[src/rtl/result_streamer.sv]
// Result streamer: captures a 4x4 result vector on done_i and streams the
// leading N x N sub-matrix row-major over a valid/ready handshake.
// Optional build macro: RESULT_STREAMER_PARITY_EN adds even parity on data_o.
//
// state  | meaning
// IDLE   | no frame pending; outputs hold last element, last_o low
// STREAM | buffer holds a frame; valid_o high until the last_o transfer
module result_streamer #(
  parameter int DATA_WIDTH  = 32,
  parameter int MATRIX_SIZE = 16,
  parameter int ADDR_WIDTH  = 4
) (
  input  logic                              clk_i,
  input  logic                              rst_ni,
  input  logic                              done_i,
  input  logic [MATRIX_SIZE*DATA_WIDTH-1:0] res_i,
  input  logic [2:0]                        dim_i,
  output logic [DATA_WIDTH-1:0]             data_o,
  output logic [ADDR_WIDTH-1:0]             addr_o,
  output logic                              valid_o,
  input  logic                              ready_i,
  output logic                              last_o,
  output logic                              busy_o,
  output logic                              drop_o,
  output logic                              parity_o
);

  localparam logic [0:0] ST_IDLE   = 1'b0;
  localparam logic [0:0] ST_STREAM = 1'b1;

  logic [0:0]            state_q;
  logic [DATA_WIDTH-1:0] buf_q [MATRIX_SIZE];
  logic [2:0]            n_q;
  logic [1:0]            row_q;
  logic [1:0]            col_q;
  logic [DATA_WIDTH-1:0] data_q;
  logic [ADDR_WIDTH-1:0] addr_q;
  logic                  last_q;
  logic                  drop_q;

  logic       xfer;
  logic       capture;
  logic       advance;
  logic [2:0] n_eff;
  logic [2:0] n_max;
  logic [1:0] nxt_row;
  logic [1:0] nxt_col;
  logic [3:0] nxt_idx;
  logic       nxt_last;

  assign busy_o  = (state_q == ST_STREAM);
  assign valid_o = busy_o;
  assign data_o  = data_q;
  assign addr_o  = addr_q;
  assign last_o  = last_q;
  assign drop_o  = drop_q;

  assign xfer    = valid_o & ready_i;
  // A done_i on the final handshake starts the next frame back to back.
  assign capture = done_i & ((state_q == ST_IDLE) | (xfer & last_q));
  assign advance = xfer & ~last_q;

  always_comb begin
    n_eff = dim_i;
    if ((dim_i == 3'd0) || (dim_i > 3'd4)) begin
      n_eff = 3'd4;
    end
  end

  assign n_max = n_q - 3'd1;

  always_comb begin
    nxt_row = row_q;
    nxt_col = col_q + 2'd1;
    if ({1'b0, col_q} == n_max) begin
      nxt_row = row_q + 2'd1;
      nxt_col = 2'd0;
    end
  end

  assign nxt_idx  = {nxt_row, nxt_col};
  assign nxt_last = ({1'b0, nxt_row} == n_max) && ({1'b0, nxt_col} == n_max);

  always_ff @(posedge clk_i) begin
    if (!rst_ni) begin
      for (int k = 0; k < MATRIX_SIZE; k++) begin
        buf_q[k] <= '0;
      end
    end else if (capture) begin
      for (int k = 0; k < MATRIX_SIZE; k++) begin
        buf_q[k] <= res_i[k*DATA_WIDTH +: DATA_WIDTH];
      end
    end
  end

  always_ff @(posedge clk_i) begin
    if (!rst_ni) begin
      state_q <= ST_IDLE;
      n_q     <= 3'd4;
      row_q   <= 2'd0;
      col_q   <= 2'd0;
      data_q  <= '0;
      addr_q  <= '0;
      last_q  <= 1'b0;
      drop_q  <= 1'b0;
    end else begin
      drop_q <= done_i & (state_q == ST_STREAM) & ~capture;
      if (capture) begin
        state_q <= ST_STREAM;
        n_q     <= n_eff;
        row_q   <= 2'd0;
        col_q   <= 2'd0;
        data_q  <= res_i[DATA_WIDTH-1:0];
        addr_q  <= '0;
        last_q  <= (n_eff == 3'd1);
      end else if (advance) begin
        row_q   <= nxt_row;
        col_q   <= nxt_col;
        data_q  <= buf_q[nxt_idx];
        addr_q  <= ADDR_WIDTH'(nxt_idx);
        last_q  <= nxt_last;
      end else if (xfer) begin
        state_q <= ST_IDLE;
        last_q  <= 1'b0;
      end
    end
  end

`ifdef RESULT_STREAMER_PARITY_EN
  assign parity_o = valid_o & (^data_q);
`else
  assign parity_o = 1'b0;
`endif

endmodule
[config.mk]
export PLATFORM = asap7
export DESIGN_NAME = result_streamer
export DESIGN_NICKNAME = d
export VERILOG_FILES = /design/src/rtl/result_streamer.sv
export SDC_FILE = /design/constraint.sdc
export NUM_CORES = 1
export LEC_CHECK = 0
export ABC_CLOCK_PERIOD_IN_PS = 390
export BUFFER_PORTS_ARGS = -buffer_cell BUFx3_ASAP7_75t_R
export CAP_MARGIN = 20
export CELL_PAD_IN_SITES_DETAIL_PLACEMENT = 1
export CELL_PAD_IN_SITES_GLOBAL_PLACEMENT = 2
export CORE_MARGIN = 1.2
export CORE_UTILIZATION = 37
export CORNER = TC
export DETAILED_ROUTE_END_ITERATION = 12
export HOLD_SLACK_MARGIN = 6.0
export PLACE_DENSITY = 0.81
export SYNTH_ARGS = -nofsm -noshare
export SYNTH_HDL_FRONTEND = slang
export SYNTH_SLANG_ARGS = --single-unit
export TNS_END_PERCENT = 20
[constraint.sdc]
# times in ps, capacitances in fF
create_clock -name clk_i -period 390 [get_ports clk_i]
set_input_delay 39 -clock clk_i [delete_from_list [all_inputs] [get_ports clk_i]]
set_output_delay 39 -clock clk_i [all_outputs]
set_load 10 [all_outputs]
# == Yosys cells after proc, flatten, opt, wreduce, memory -nomap -nowiden ==
# Memory sizes are Yosys's and may differ from the RTL's.
# Index checks and enable logic that the tools add are counted.
# op_classes
addsub,3
order_cmp,1
eq_ne,5
mux,30
n_bitwise,27
n_reduce_logical,8
# ops
cell,count
32-bit two-way mux,18
1-bit OR,17
2-bit by 3-bit equality test with 1-bit output,3
1-bit two-way mux,9
1-bit AND,6
"2-bit by 1-bit adder with 2-bit output, second input constant",2
2-bit two-way mux,2
1-bit inverter,4
2-bit nonzero test,2
"3-bit by 1-bit equality test with 1-bit output, second input constant",1
"3-bit > comparator, second input constant",1
3-bit zero test,1
3-bit two-way mux,1
3-bit nonzero test,1
"3-bit by 1-bit subtractor with 3-bit output, second input constant",1
"2-bit != test, second input constant",1
2-bit AND reduction,1
2-bit OR reduction,1
1-bit logical AND,1
1-bit logical OR,1
# totals
regBits,46
mem_bits_rw,512
input_bits,519
output_inout_bits,41
wordCells,83
memories,1
# memory_table
memory,depth,word_bits,rd,rd_ports_with_merged_regs,wr,line,text
buf_q,16,32,1,0,16,32,logic [DATA_WIDTH-1:0] buf_q [MATRIX_SIZE];

# == Longest topological paths before layout ==
# Gate-level depths: netlist of run 1.
# depth
ltp_word,8
ltp_mapped,10
ltp_nobuf,7

# == Worst setup path before layout of run 1 ==
# No wires, ideal clock.
# synth_path
path_type,register to register
from,register addr_o[2] (netlist name)
to,register data_q[16] (netlist: data_o[16])
setup_ps,20.3
arrival_time_ps,355.7
required_ps,369.7
path_slack_ps,14.0
stages_incl_launch_ff,9
path_buffers,2
synth_period_minus_slack_ps,376.0
path_cell_list,DFFHQNx1 INVx1 OA211x2 OA21x2 OR3x1 BUFx6f NOR2x2 BUFx6f AO221x2
# synth_rtl
item,line,text
to (signal assigned),113,data_q <= res_i[DATA_WIDTH-1:0];
to (signal assigned),119,data_q <= buf_q[nxt_idx];
to (decl),36,logic [DATA_WIDTH-1:0] data_q;

==> results of run 1 <==
==> state kept, by name, summed over array words and instances (netlist names) <==
register  flops
drop_o        1
col_q         1
data_o       32
addr_o        3
buf_q       512
n_q           3
last_o        1
busy_o        1
==> cell usage after synthesis (10+ instances only) <==
cell type  instances  share of area (%)
AO221x2           10               0.42
AOI21x1           15               0.45
AND3x1            20               0.45
OA211x2          636                 19
INVx1             43               0.49
BUFx2            297                5.6
NOR2x1            38               0.86
AO21x1           168                3.8
NAND2x1          519                 12
AND2x2           255                5.8
DFFHQNx1         554                 42
AOI221x1          12               0.63
OA21x2            36               0.95
AO221x1          155                5.8
==> routing by layer <==
metal,track usage (%),part of all wire (%),vias up,wire (µm)
M7,0,0.024,-,4
M6,0,0.012,2,2
M5,3.737,5.2,5,882
M4,3.525,10,593,1716
M3,29.46,51,3127,8516
M2,31.91,34,21202,5727
M1,-,-,13909,-
==> power by group through the flow <==
stage                     Sequential [mW]  Clock (mW)  Combinational, mW
after floorplan                      2.00           0              0.736
after global placement               2.02           0               1.00
after detailed placement             2.02           0               1.00
after CTS                            1.97        1.34               1.15
after global routing                 1.98        1.40               1.39
final                                1.97        1.35               1.35
==> cells in the final DEF (no fill, tap or decap), types with 4 or more instances in the layout <==
master	n
OA21x2	36
BUFx8	5
BUFx10	9
BUFx2	1495
AND2x4	5
NOR2x1	38
AO221x2	10
DFFHQNx1	552
INVx1	43
BUFx24	6
AOI21x1	15
AOI211x1	4
AOI221x1	12
INVx3	5
AND3x1	20
BUFx6f	29
XOR2x2	4
BUFx4f	8
NAND2x1	511
OR3x1	6
AO221x1	155
BUFx16f	29
AO21x1	168
BUFx3	607
NAND2x2	8
AND2x2	252
OA211x2	636
==> worst min path at each step <==
stage	depth (start not counted)	slack, ps	startpoint	endpoint
4_1_cts	2	-33	res_i[133]	buf_q[4][5]
3_3_place_gp	2	67	done_i	drop_o
2_1_floorplan	1	42	done_i	drop_o
3_5_place_dp	2	68	done_i	drop_o
6_report	4	10	res_i[258]	buf_q[8][2]
5_1_grt	4	5	res_i[30]	data_o[30]
==> worst min-delay path, delay by kind of cell <==
| family | cells | cell delay [ps] |
|---|---|---|
| AO/OA/AOI/OAI | 1 | 30 |
| buffers and inverters | 3 | 51 |
==> stage by stage <==
stage | hold slack (ps) | power (mW) | utilization, % | area, µm²
6_report | 10.10 | 4.683 | 53.69 | 556.1
5_1_grt | 4.889 | 4.762 | 53.69 | 556.1
4_1_cts | -32.71 | 4.462 | 48.04 | 497.6
3_5_place_dp | 67.87 | 3.025 | 41.73 | 432.2
3_3_place_gp | 67.31 | 3.023 | 41.73 | 432.2
2_1_floorplan | 41.57 | 2.732 | - | 386.3
==> kinds of logic (layout without fill, tap and decap cells) <==
kind of cell / Yosys count / in the layout
AO/OA/AOI/OAI: 1045 / 1045
AND/OR/NAND/NOR: 848 / 848
flip-flops: 554 / 554
buffers and inverters: 356 / 2246
XOR/XNOR: 8 / 8
other: 1 / 1
==> final cells by class <==
type / instances / area share (%)
Clock buffer: 51 / 2.283
Clock inverter: 10 / 0.2753
Inverter: 47 / 0.3828
Multi-Input combinational cell: 1901 / 35.96
Sequential cell: 554 / 29.06
Tap cell: 298 / 1.562
Tie cell: 1 / 0.007865
Timing Repair Buffer: 2138 / 30.47
==> timing repair <==
action                                  CTS  global route
endpoints found under the setup margin    0            17
setup buffers                             0             3
endpoints found under the hold margin   550           317
resized for setup                         0            15
hold buffers                            702           788
==> results.json, run 1 <==
{
  "hp-class": "primary input to register",
  "switchingPower_mw": 1.374,
  "clkPwrFrac_pct": 28.9,
  "numCtsBuffers": 34,
  "r2r_setup_slack_ps": -101,
  "path_cells": "INVx1 > AO21x1 > NAND2x2 > BUFx6f > BUFx24 > NAND2x1 > OA211x2 > BUFx2",
  "dieArea_um2": 1205,
  "dp_cells": 3446,
  "violations": "slew limit, setup timing",
  "internal_power_mw": 3.308,
  "tightest_slew_ps": 433.6,
  "overflow": 0,
  "synthToLayoutAreaGrowth_pct": 43.95,
  "synth_fp_nets": 3331,
  "async_reset_ff_share_pct": 0,
  "power_per_cell_area_nw_per_um2": 8421,
  "vias": 38838,
  "finClkSkew_ps": 13.25,
  "cts.sinks": 554,
  "clock-root-buffer": "BUFx8",
  "switching_share_pct": 29.34,
  "period_share_pct": 125.8,
  "clk_path_buf_depth": 3,
  "start_util_pct": 37.30,
  "clk_latency_ps": 100,
  "clk_pin_slew_ps": 19,
  "ys_seq_elements": 554,
  "crit_path_end": "buf_q[15][30]",
  "final_hold_viol_count": 0,
  "io_buffers": 558,
  "htreeDepth": 2,
  "report.final.slew_viol_count": 168,
  "synth_area_um2": 386.3,
  "grt_pass1_wl_um": 20590,
  "slowest_stage": "NAND2x1",
  "synth.avg_cell_area_um2": 0.1374,
  "period_needed_ps": 490.6,
  "drt-initial-drc-count": 1267,
  "r2r-end": "buf_q[15][30]",
  "p_seq_share_pct": 42.2,
  "yosysWarnings": 1,
  "die_h_um": 34.71,
  "crit_family": "buffers and inverters",
  "drive_gt1_share_pct": 67.42,
  "cap_violations": 0,
  "slew_headroom_pct": -35.50,
  "max_freq_ghz": 2.038,
  "synth-xor-area-share_pct": 0.3359,
  "cpPeakStageDelay_ps": 60,
  "multi_input_comb_area_um2": 200.0,
  "netlist_instances": 2812,
  "reg2reg_from": "last_o",
  "path_max_fanout": 128,
  "worstPathArrival_ps": 570,
  "end_kind": "register",
  "critPathLaunchType": "register",
  "antenna_cells": 0,
  "worst_ep_required_time_ps": 469,
  "rsz0062_at_grt": "true",
  "ff_latch_area_um2": 161.6,
  "synthFlopType": "DFFHQNx1",
  "wl_per_cell_um": 3.370,
  "crit_cells": 8,
  "place_ws_ps": 12.42,
  "worst-r2r-cell-count": 8,
  "synth_fa_ha_area_share_pct": 0,
  "netlist-cell-type-count": 35,
  "rows": 119,
  "stdcell_count": 5000,
  "dr.pass1.iters": 5,
  "worst_slack_ps": -100.6,
  "ir_drop_mv": 4.104,
  "synth_comb_area_leader": "compound AO/OA/AOI/OAI gates",
  "drc": 0,
  "ant_nets": 0,
  "hpwl_um": 10580,
  "grt_max_degree": 177,
  "synth-compound-area-share_pct": 31.93,
  "leakage_nw": 512.0,
  "cts_tree": "built",
  "status": "complete, but fails checks",
  "nNetsFinal": 5196,
  "grt_pass1_vias": 31537,
  "setup_viol": 102,
  "drt_wl_total_um": 16850,
  "path_class": "register to register",
  "crit_start": "last_o",
  "pin_count": 560,
  "cp_num_buf_inv": 4,
  "dieWidth_um": 34.71,
  "grt.total_usage_pct": 14.13,
  "ys_seq_area_share_pct": 41.81,
  "via_per_inst": 7.768,
  "synth_simple_gate_area_share_pct": 19.34,
  "final.setup.tns_ps": -5205,
  "power_frac_comb_pct": 28.9,
  "fillCellCount": 7362,
  "place.gp.congestion": 0.6400,
  "core-area_um2": 1036
}
Note: power is estimated with default switching activity, not from simulation.
==> run 2, diff against run 1 <==
--- a/constraint.sdc
+++ b/constraint.sdc
@@ -3,3 +3,3 @@
 set_input_delay 39 -clock clk_i [delete_from_list [all_inputs] [get_ports clk_i]]
 set_output_delay 39 -clock clk_i [all_outputs]
-set_load 10 [all_outputs]
+set_load 2 [all_outputs]
==> run 2 against run 1 <==
Clock skew is 2.1 ps lower. Register-to-register slack better by 82 ps. Clock power hardly changed. Wire length is 2.1% lower. Largest power group unchanged. Via count is 1.8% lower. The flow finishes with violations (setup timing). Final area is 1.1% lower. Critical path depth stayed put. Combinational power is 4% lower. Maximum frequency is 20% higher. Die area stayed put. Worst setup slack better by 82 ps.
==> results.json, run 2 (same netlist as run 1, synthesis figures left out) <==
{
  "hpwl_um": 10570,
  "internal_power_mw": 3.332,
  "worstPathArrival_ps": 488,
  "path_class": "register to register",
  "dieArea_um2": 1205,
  "max_flop_register": "buf_q",
  "status": "complete, but fails checks",
  "clk_latency_ps": 97,
  "leakage_nw": 504.6,
  "cpPeakStageDelay_ps": 59,
  "ant_nets": 0,
  "crit_path_end": "buf_q[4][28]",
  "wl_m2_um": 5689,
  "power_per_cell_area_nw_per_um2": 8439,
  "worst_slack_ps": -18.44,
  "utilization_pct": 53.11,
  "finClkSkew_ps": 11.15,
  "final.setup.tns_ps": -134.2,
  "drc": 0,
  "grt_pass1_vias": 31811,
  "clk_path_buf_depth": 3,
  "start_util_pct": 37.30,
  "drive_gt1_share_pct": 66.72,
  "pin_count": 560,
  "final_hold_viol_count": 0,
  "end_kind": "register",
  "setup_viol": 24,
  "grt_pass1_wl_um": 20590,
  "drt-initial-drc-count": 1254,
  "cts_tree": "built",
  "largest_reg_flops": 512,
  "period_share_pct": 104.7,
  "switchingPower_mw": 1.309,
  "rows": 119,
  "wl_per_cell_um": 3.347,
  "place.gp.congestion": 0.6404,
  "reg2reg_from": "last_o",
  "via_per_inst": 7.745,
  "wl_m4_um": 1740,
  "clkPwrFrac_pct": 29.7,
  "vias": 38152,
  "p_seq_share_pct": 42.5,
  "crit_start": "last_o",
  "dr.pass1.iters": 5,
  "slowest_stage": "DFFHQNx1",
  "violations": "setup timing",
  "max_freq_ghz": 2.448,
  "cp_num_buf_inv": 4,
  "place_ws_ps": 11.72,
  "antenna_cells": 0,
  "numCtsBuffers": 34,
  "crit_cells": 8,
  "synthToLayoutAreaGrowth_pct": 42.38,
  "clock-root-buffer": "BUFx8",
  "dieWidth_um": 34.71,
  "rsz0062_at_grt": "true",
  "report.final.slew_viol_count": 0,
  "r2r_setup_slack_ps": -18,
  "path_cells": "INVx1 > AO21x1 > NAND2x2 > BUFx6f > BUFx24 > NAND2x1 > OA211x2 > BUFx2",
  "period_needed_ps": 408.4,
  "htreeDepth": 2,
  "clk_pin_slew_ps": 16,
  "mostFrequentLayoutCell": "BUFx2",
  "cts.sinks": 554,
  "route.m3.wl_um": 8231,
  "worst-r2r-cell-count": 8,
  "drt_wl_total_um": 16490,
  "die_h_um": 34.71,
  "critPathLaunchType": "register",
  "cap_violations": 0,
  "core-area_um2": 1036,
  "overflow": 0,
  "tightest_slew_ps": 304.6,
  "r2r-end": "buf_q[4][28]",
  "worst_ep_required_time_ps": 469,
  "nNetsFinal": 5124,
  "switching_share_pct": 28.21,
  "io_buffers": 558,
  "grt.total_usage_pct": 14.10,
  "dr.max_layer_used": "M5",
  "crit_family": "buffers and inverters",
  "slew_headroom_pct": 4.828,
  "finalPower_mw": 4.642,
  "grt_max_degree": 177,
  "power_frac_comb_pct": 27.8,
  "mostFrequentLayoutCells": "BUFx2 (1426), OA211x2 (636), BUFx3 (603)",
  "path_max_fanout": 97,
  "ir_drop_mv": 5.527,
  "hp-class": "primary input to register"
}
run 2: metal layers:
metal	track usage [%]	vias to the layer above
M1	-	13764
M5	3.655	0
M3	29.06	3093
M4	4.255	551
M7	0	-
M6	0	0
M2	31.68	20744
run 2: worst min path at each step:
stage          startpoint             to  cells past startpoint
3_3_place_gp       done_i         drop_o                      2
5_1_grt        res_i[209]   buf_q[6][17]                      4
4_1_cts        res_i[122]   buf_q[3][26]                      2
2_1_floorplan      done_i         drop_o                      1
3_5_place_dp       done_i         drop_o                      2
6_report       res_i[499]  buf_q[15][19]                      4
run 2: worst register-to-register path, stage delays in order (launching register included):
cell and delay [ps]:
DFFHQNx1 59, INVx1 27, AO21x1 35, NAND2x2 25, BUFx6f 34, BUFx24 58, NAND2x1 103, OA211x2 35
BUFx2 20
run 2: final cells by class:
class,count,area [µm²]
Sequential cell,554,161.6
Clock buffer,53,13.60
Clock inverter,6,0.6124
Multi-Input combinational cell,1901,199.4
Tie cell,1,0.04374
Inverter,47,2.129
Timing Repair Buffer,2066,164.0
Fill cell,7318,485.7
Tap cell,298,8.690
run 2: per-stage QoR:
stage               hold slack (ps)  std cells  area [µm²]
finish                        9.595       4926       550.1
global route                  4.452       4926       550.1
CTS                          -30.97       4206       497.5
detailed placement            67.17       3445       432.1
global placement              67.34       3445       432.1
floorplan                     41.57       2812       386.3
run 2: timing repair:
item                       in CTS  in global routing
resized for setup               0                  3
hold buffers                  702                719
hold endpoints to repair      549                313
setup endpoints to repair       0                 15
setup buffers                   0                  1
run 2: power groups by stage:
stage | Sequential [mW] | Clock (mW) | Combinational, mW
2_1_floorplan | 2.00 | 0 | 0.698
3_3_place_gp | 2.02 | 0 | 0.964
3_5_place_dp | 2.02 | 0 | 0.967
4_1_cts | 1.97 | 1.37 | 1.11
5_1_grt | 1.98 | 1.42 | 1.32
6_report | 1.97 | 1.38 | 1.29
==> run 3, diff against run 2 <==
MAX_ROUTING_LAYER = M5   (was default)
==> run 3 against run 2 <==
The run still ends with setup timing unresolved. Sequential power about the same. Largest power group unchanged. Clock skew decreased by 0.58 ps. Via count is 0.35% higher. Final area is 0.87% higher.
==> results.json, run 3 (same netlist as run 1, synthesis figures left out) <==
{
  "dr.pass1.iters": 5,
  "final_hold_viol_count": 0,
  "power_per_cell_area_nw_per_um2": 8294,
  "clk_path_buf_depth": 3,
  "busiest_layer": "M2",
  "dieWidth_um": 34.71,
  "path_class": "register to register",
  "numCtsBuffers": 34,
  "ant_nets": 0,
  "worst_slack_ps": -29.17,
  "end_kind": "register",
  "synthToLayoutAreaGrowth_pct": 43.62,
  "critPathLaunchType": "register",
  "rsz0062_at_grt": "true",
  "drc": 0,
  "largest_reg_flops": 512,
  "worst_ep_required_time_ps": 476,
  "vias": 38284,
  "dpl_cell_area_um2": 433.1,
  "start_util_pct": 37.30,
  "hpwl_um": 10350,
  "hp-class": "primary input to register",
  "hold_depth": 4,
  "clk_pin_slew_ps": 18,
  "mostFrequentLayoutCells": "BUFx2 (1469), OA211x2 (636), BUFx3 (608)",
  "status": "complete, but fails checks",
  "finalPower_mw": 4.602,
  "period_needed_ps": 419.2,
  "drive_gt1_share_pct": 67.19,
  "violations": "setup timing",
  "grtUsagem3_pct": 28.56,
  "ir_drop_mv": 4.769,
  "r2r_setup_slack_ps": -29,
  "drt_wl_total_um": 16420,
  "grt_pass1_wl_um": 20350,
  "leakage_nw": 510.5,
  "cts_setup_buffers": 0,
  "design_area_um2": 554.9,
  "place.gp.congestion": 0.7176,
  "core-area_um2": 1036,
  "pin_count": 560,
  "final.setup.tns_ps": -1487,
  "io_buffers": 558,
  "tightest_slew_ps": 252.3,
  "nNetsFinal": 5180,
  "via_per_inst": 7.688,
  "die_h_um": 34.71,
  "cts_tree": "built",
  "grt_pass1_vias": 31662,
  "slew_headroom_pct": 21.16,
  "clk_latency_ps": 97,
  "antenna_cells": 0,
  "dieArea_um2": 1205,
  "finClkSkew_ps": 10.57,
  "cts.sinks": 554,
  "worst-r2r-cell-count": 8,
  "report.final.slew_viol_count": 0,
  "m2_usage_pct": 31.01,
  "path_max_fanout": 141,
  "rows": 119,
  "cap_violations": 0,
  "clock-root-buffer": "BUFx8",
  "max_flop_register": "buf_q",
  "grt_use_m4_pct": 4.035,
  "overflow": 0,
  "holdWs_ps": 9.481,
  "worstPathArrival_ps": 505,
  "htreeDepth": 2,
  "setup_viol": 119,
  "grt_max_degree": 141,
  "wl_m2_um": 5681,
  "mostFrequentLayoutCell": "BUFx2",
  "max_freq_ghz": 2.386,
  "route.m3.wl_um": 8265,
  "period_share_pct": 107.5,
  "drt-initial-drc-count": 1140,
  "wl_per_cell_um": 3.296,
  "wl_m4_um": 1634,
  "grt.total_usage_pct": 18.11
}
==> run 3: changes by cell type in the layout (fill, tap and decap cells not counted), sizes merged <==
cell / before / now
CKINVDC: 0 / 2
BUF: 2119 / 2171
==> run 3: final timing paths <==
path / start / endpoint
worst max-delay path: last_o / buf_q[9][7]
worst min-delay path: ready_i / busy_o
worst max register to register: last_o / buf_q[9][7]
worst min register to register: buf_q[5][28] / buf_q[5][28]
==> run 3: report_power, final <==
group	internal [mW]	leakage (nW)	switching (mW)	total (mW)
clock network	0.675	20.3	0.649	1.32
logic	0.748	365	0.560	1.31
registers	1.86	126	0.106	1.97
==> run 3: metal layers <==
layer / vias up / share of wire (%)
M7: - / 0
M6: 0 / 0
M5: 0 / 5.1
M4: 524 / 10
M3: 2835 / 50
M2: 21051 / 35
M1: 13874 / -
==> run 3: critical path, cell delays in order (launching register included) <==
cell      delay [ps]
DFFHQNx1          65
INVx2             18
AO21x1            35
NAND2x2           38
BUFx24            47
BUFx12f           53
NAND2x1           15
OA211x2           38
BUFx2             21
==> run 3: what timing repair did <==
action | CTS | global route
hold buffers | 705 | 761
hold endpoints to repair | 550 | 314
setup endpoints to repair | 0 | 132
gates resized for setup | 0 | 19
==> run 3: final cells by class <==
class / count / area [µm²]
tap: 298 / 8.690
timing repair buffer: 2122 / 169.1
clock inverter: 8 / 1.341
sequential: 554 / 161.6
inverter: 47 / 2.143
fill: 7349 / 481.0
tie: 1 / 0.04374
multi-input combinational: 1901 / 199.5
clock buffer: 49 / 12.41
==> run 3: through the flow <==
stage | instances | setup WS (ps) | util [%]
2_1_floorplan | 2812 | 52.50 | -
5_1_grt | 4980 | -27.18 | 53.57
6_report | 4980 | -29.17 | 53.57
3_5_place_dp | 3456 | 8.146 | 41.82
3_3_place_gp | 3456 | 13.51 | 41.82
4_1_cts | 4218 | 3.062 | 48.10
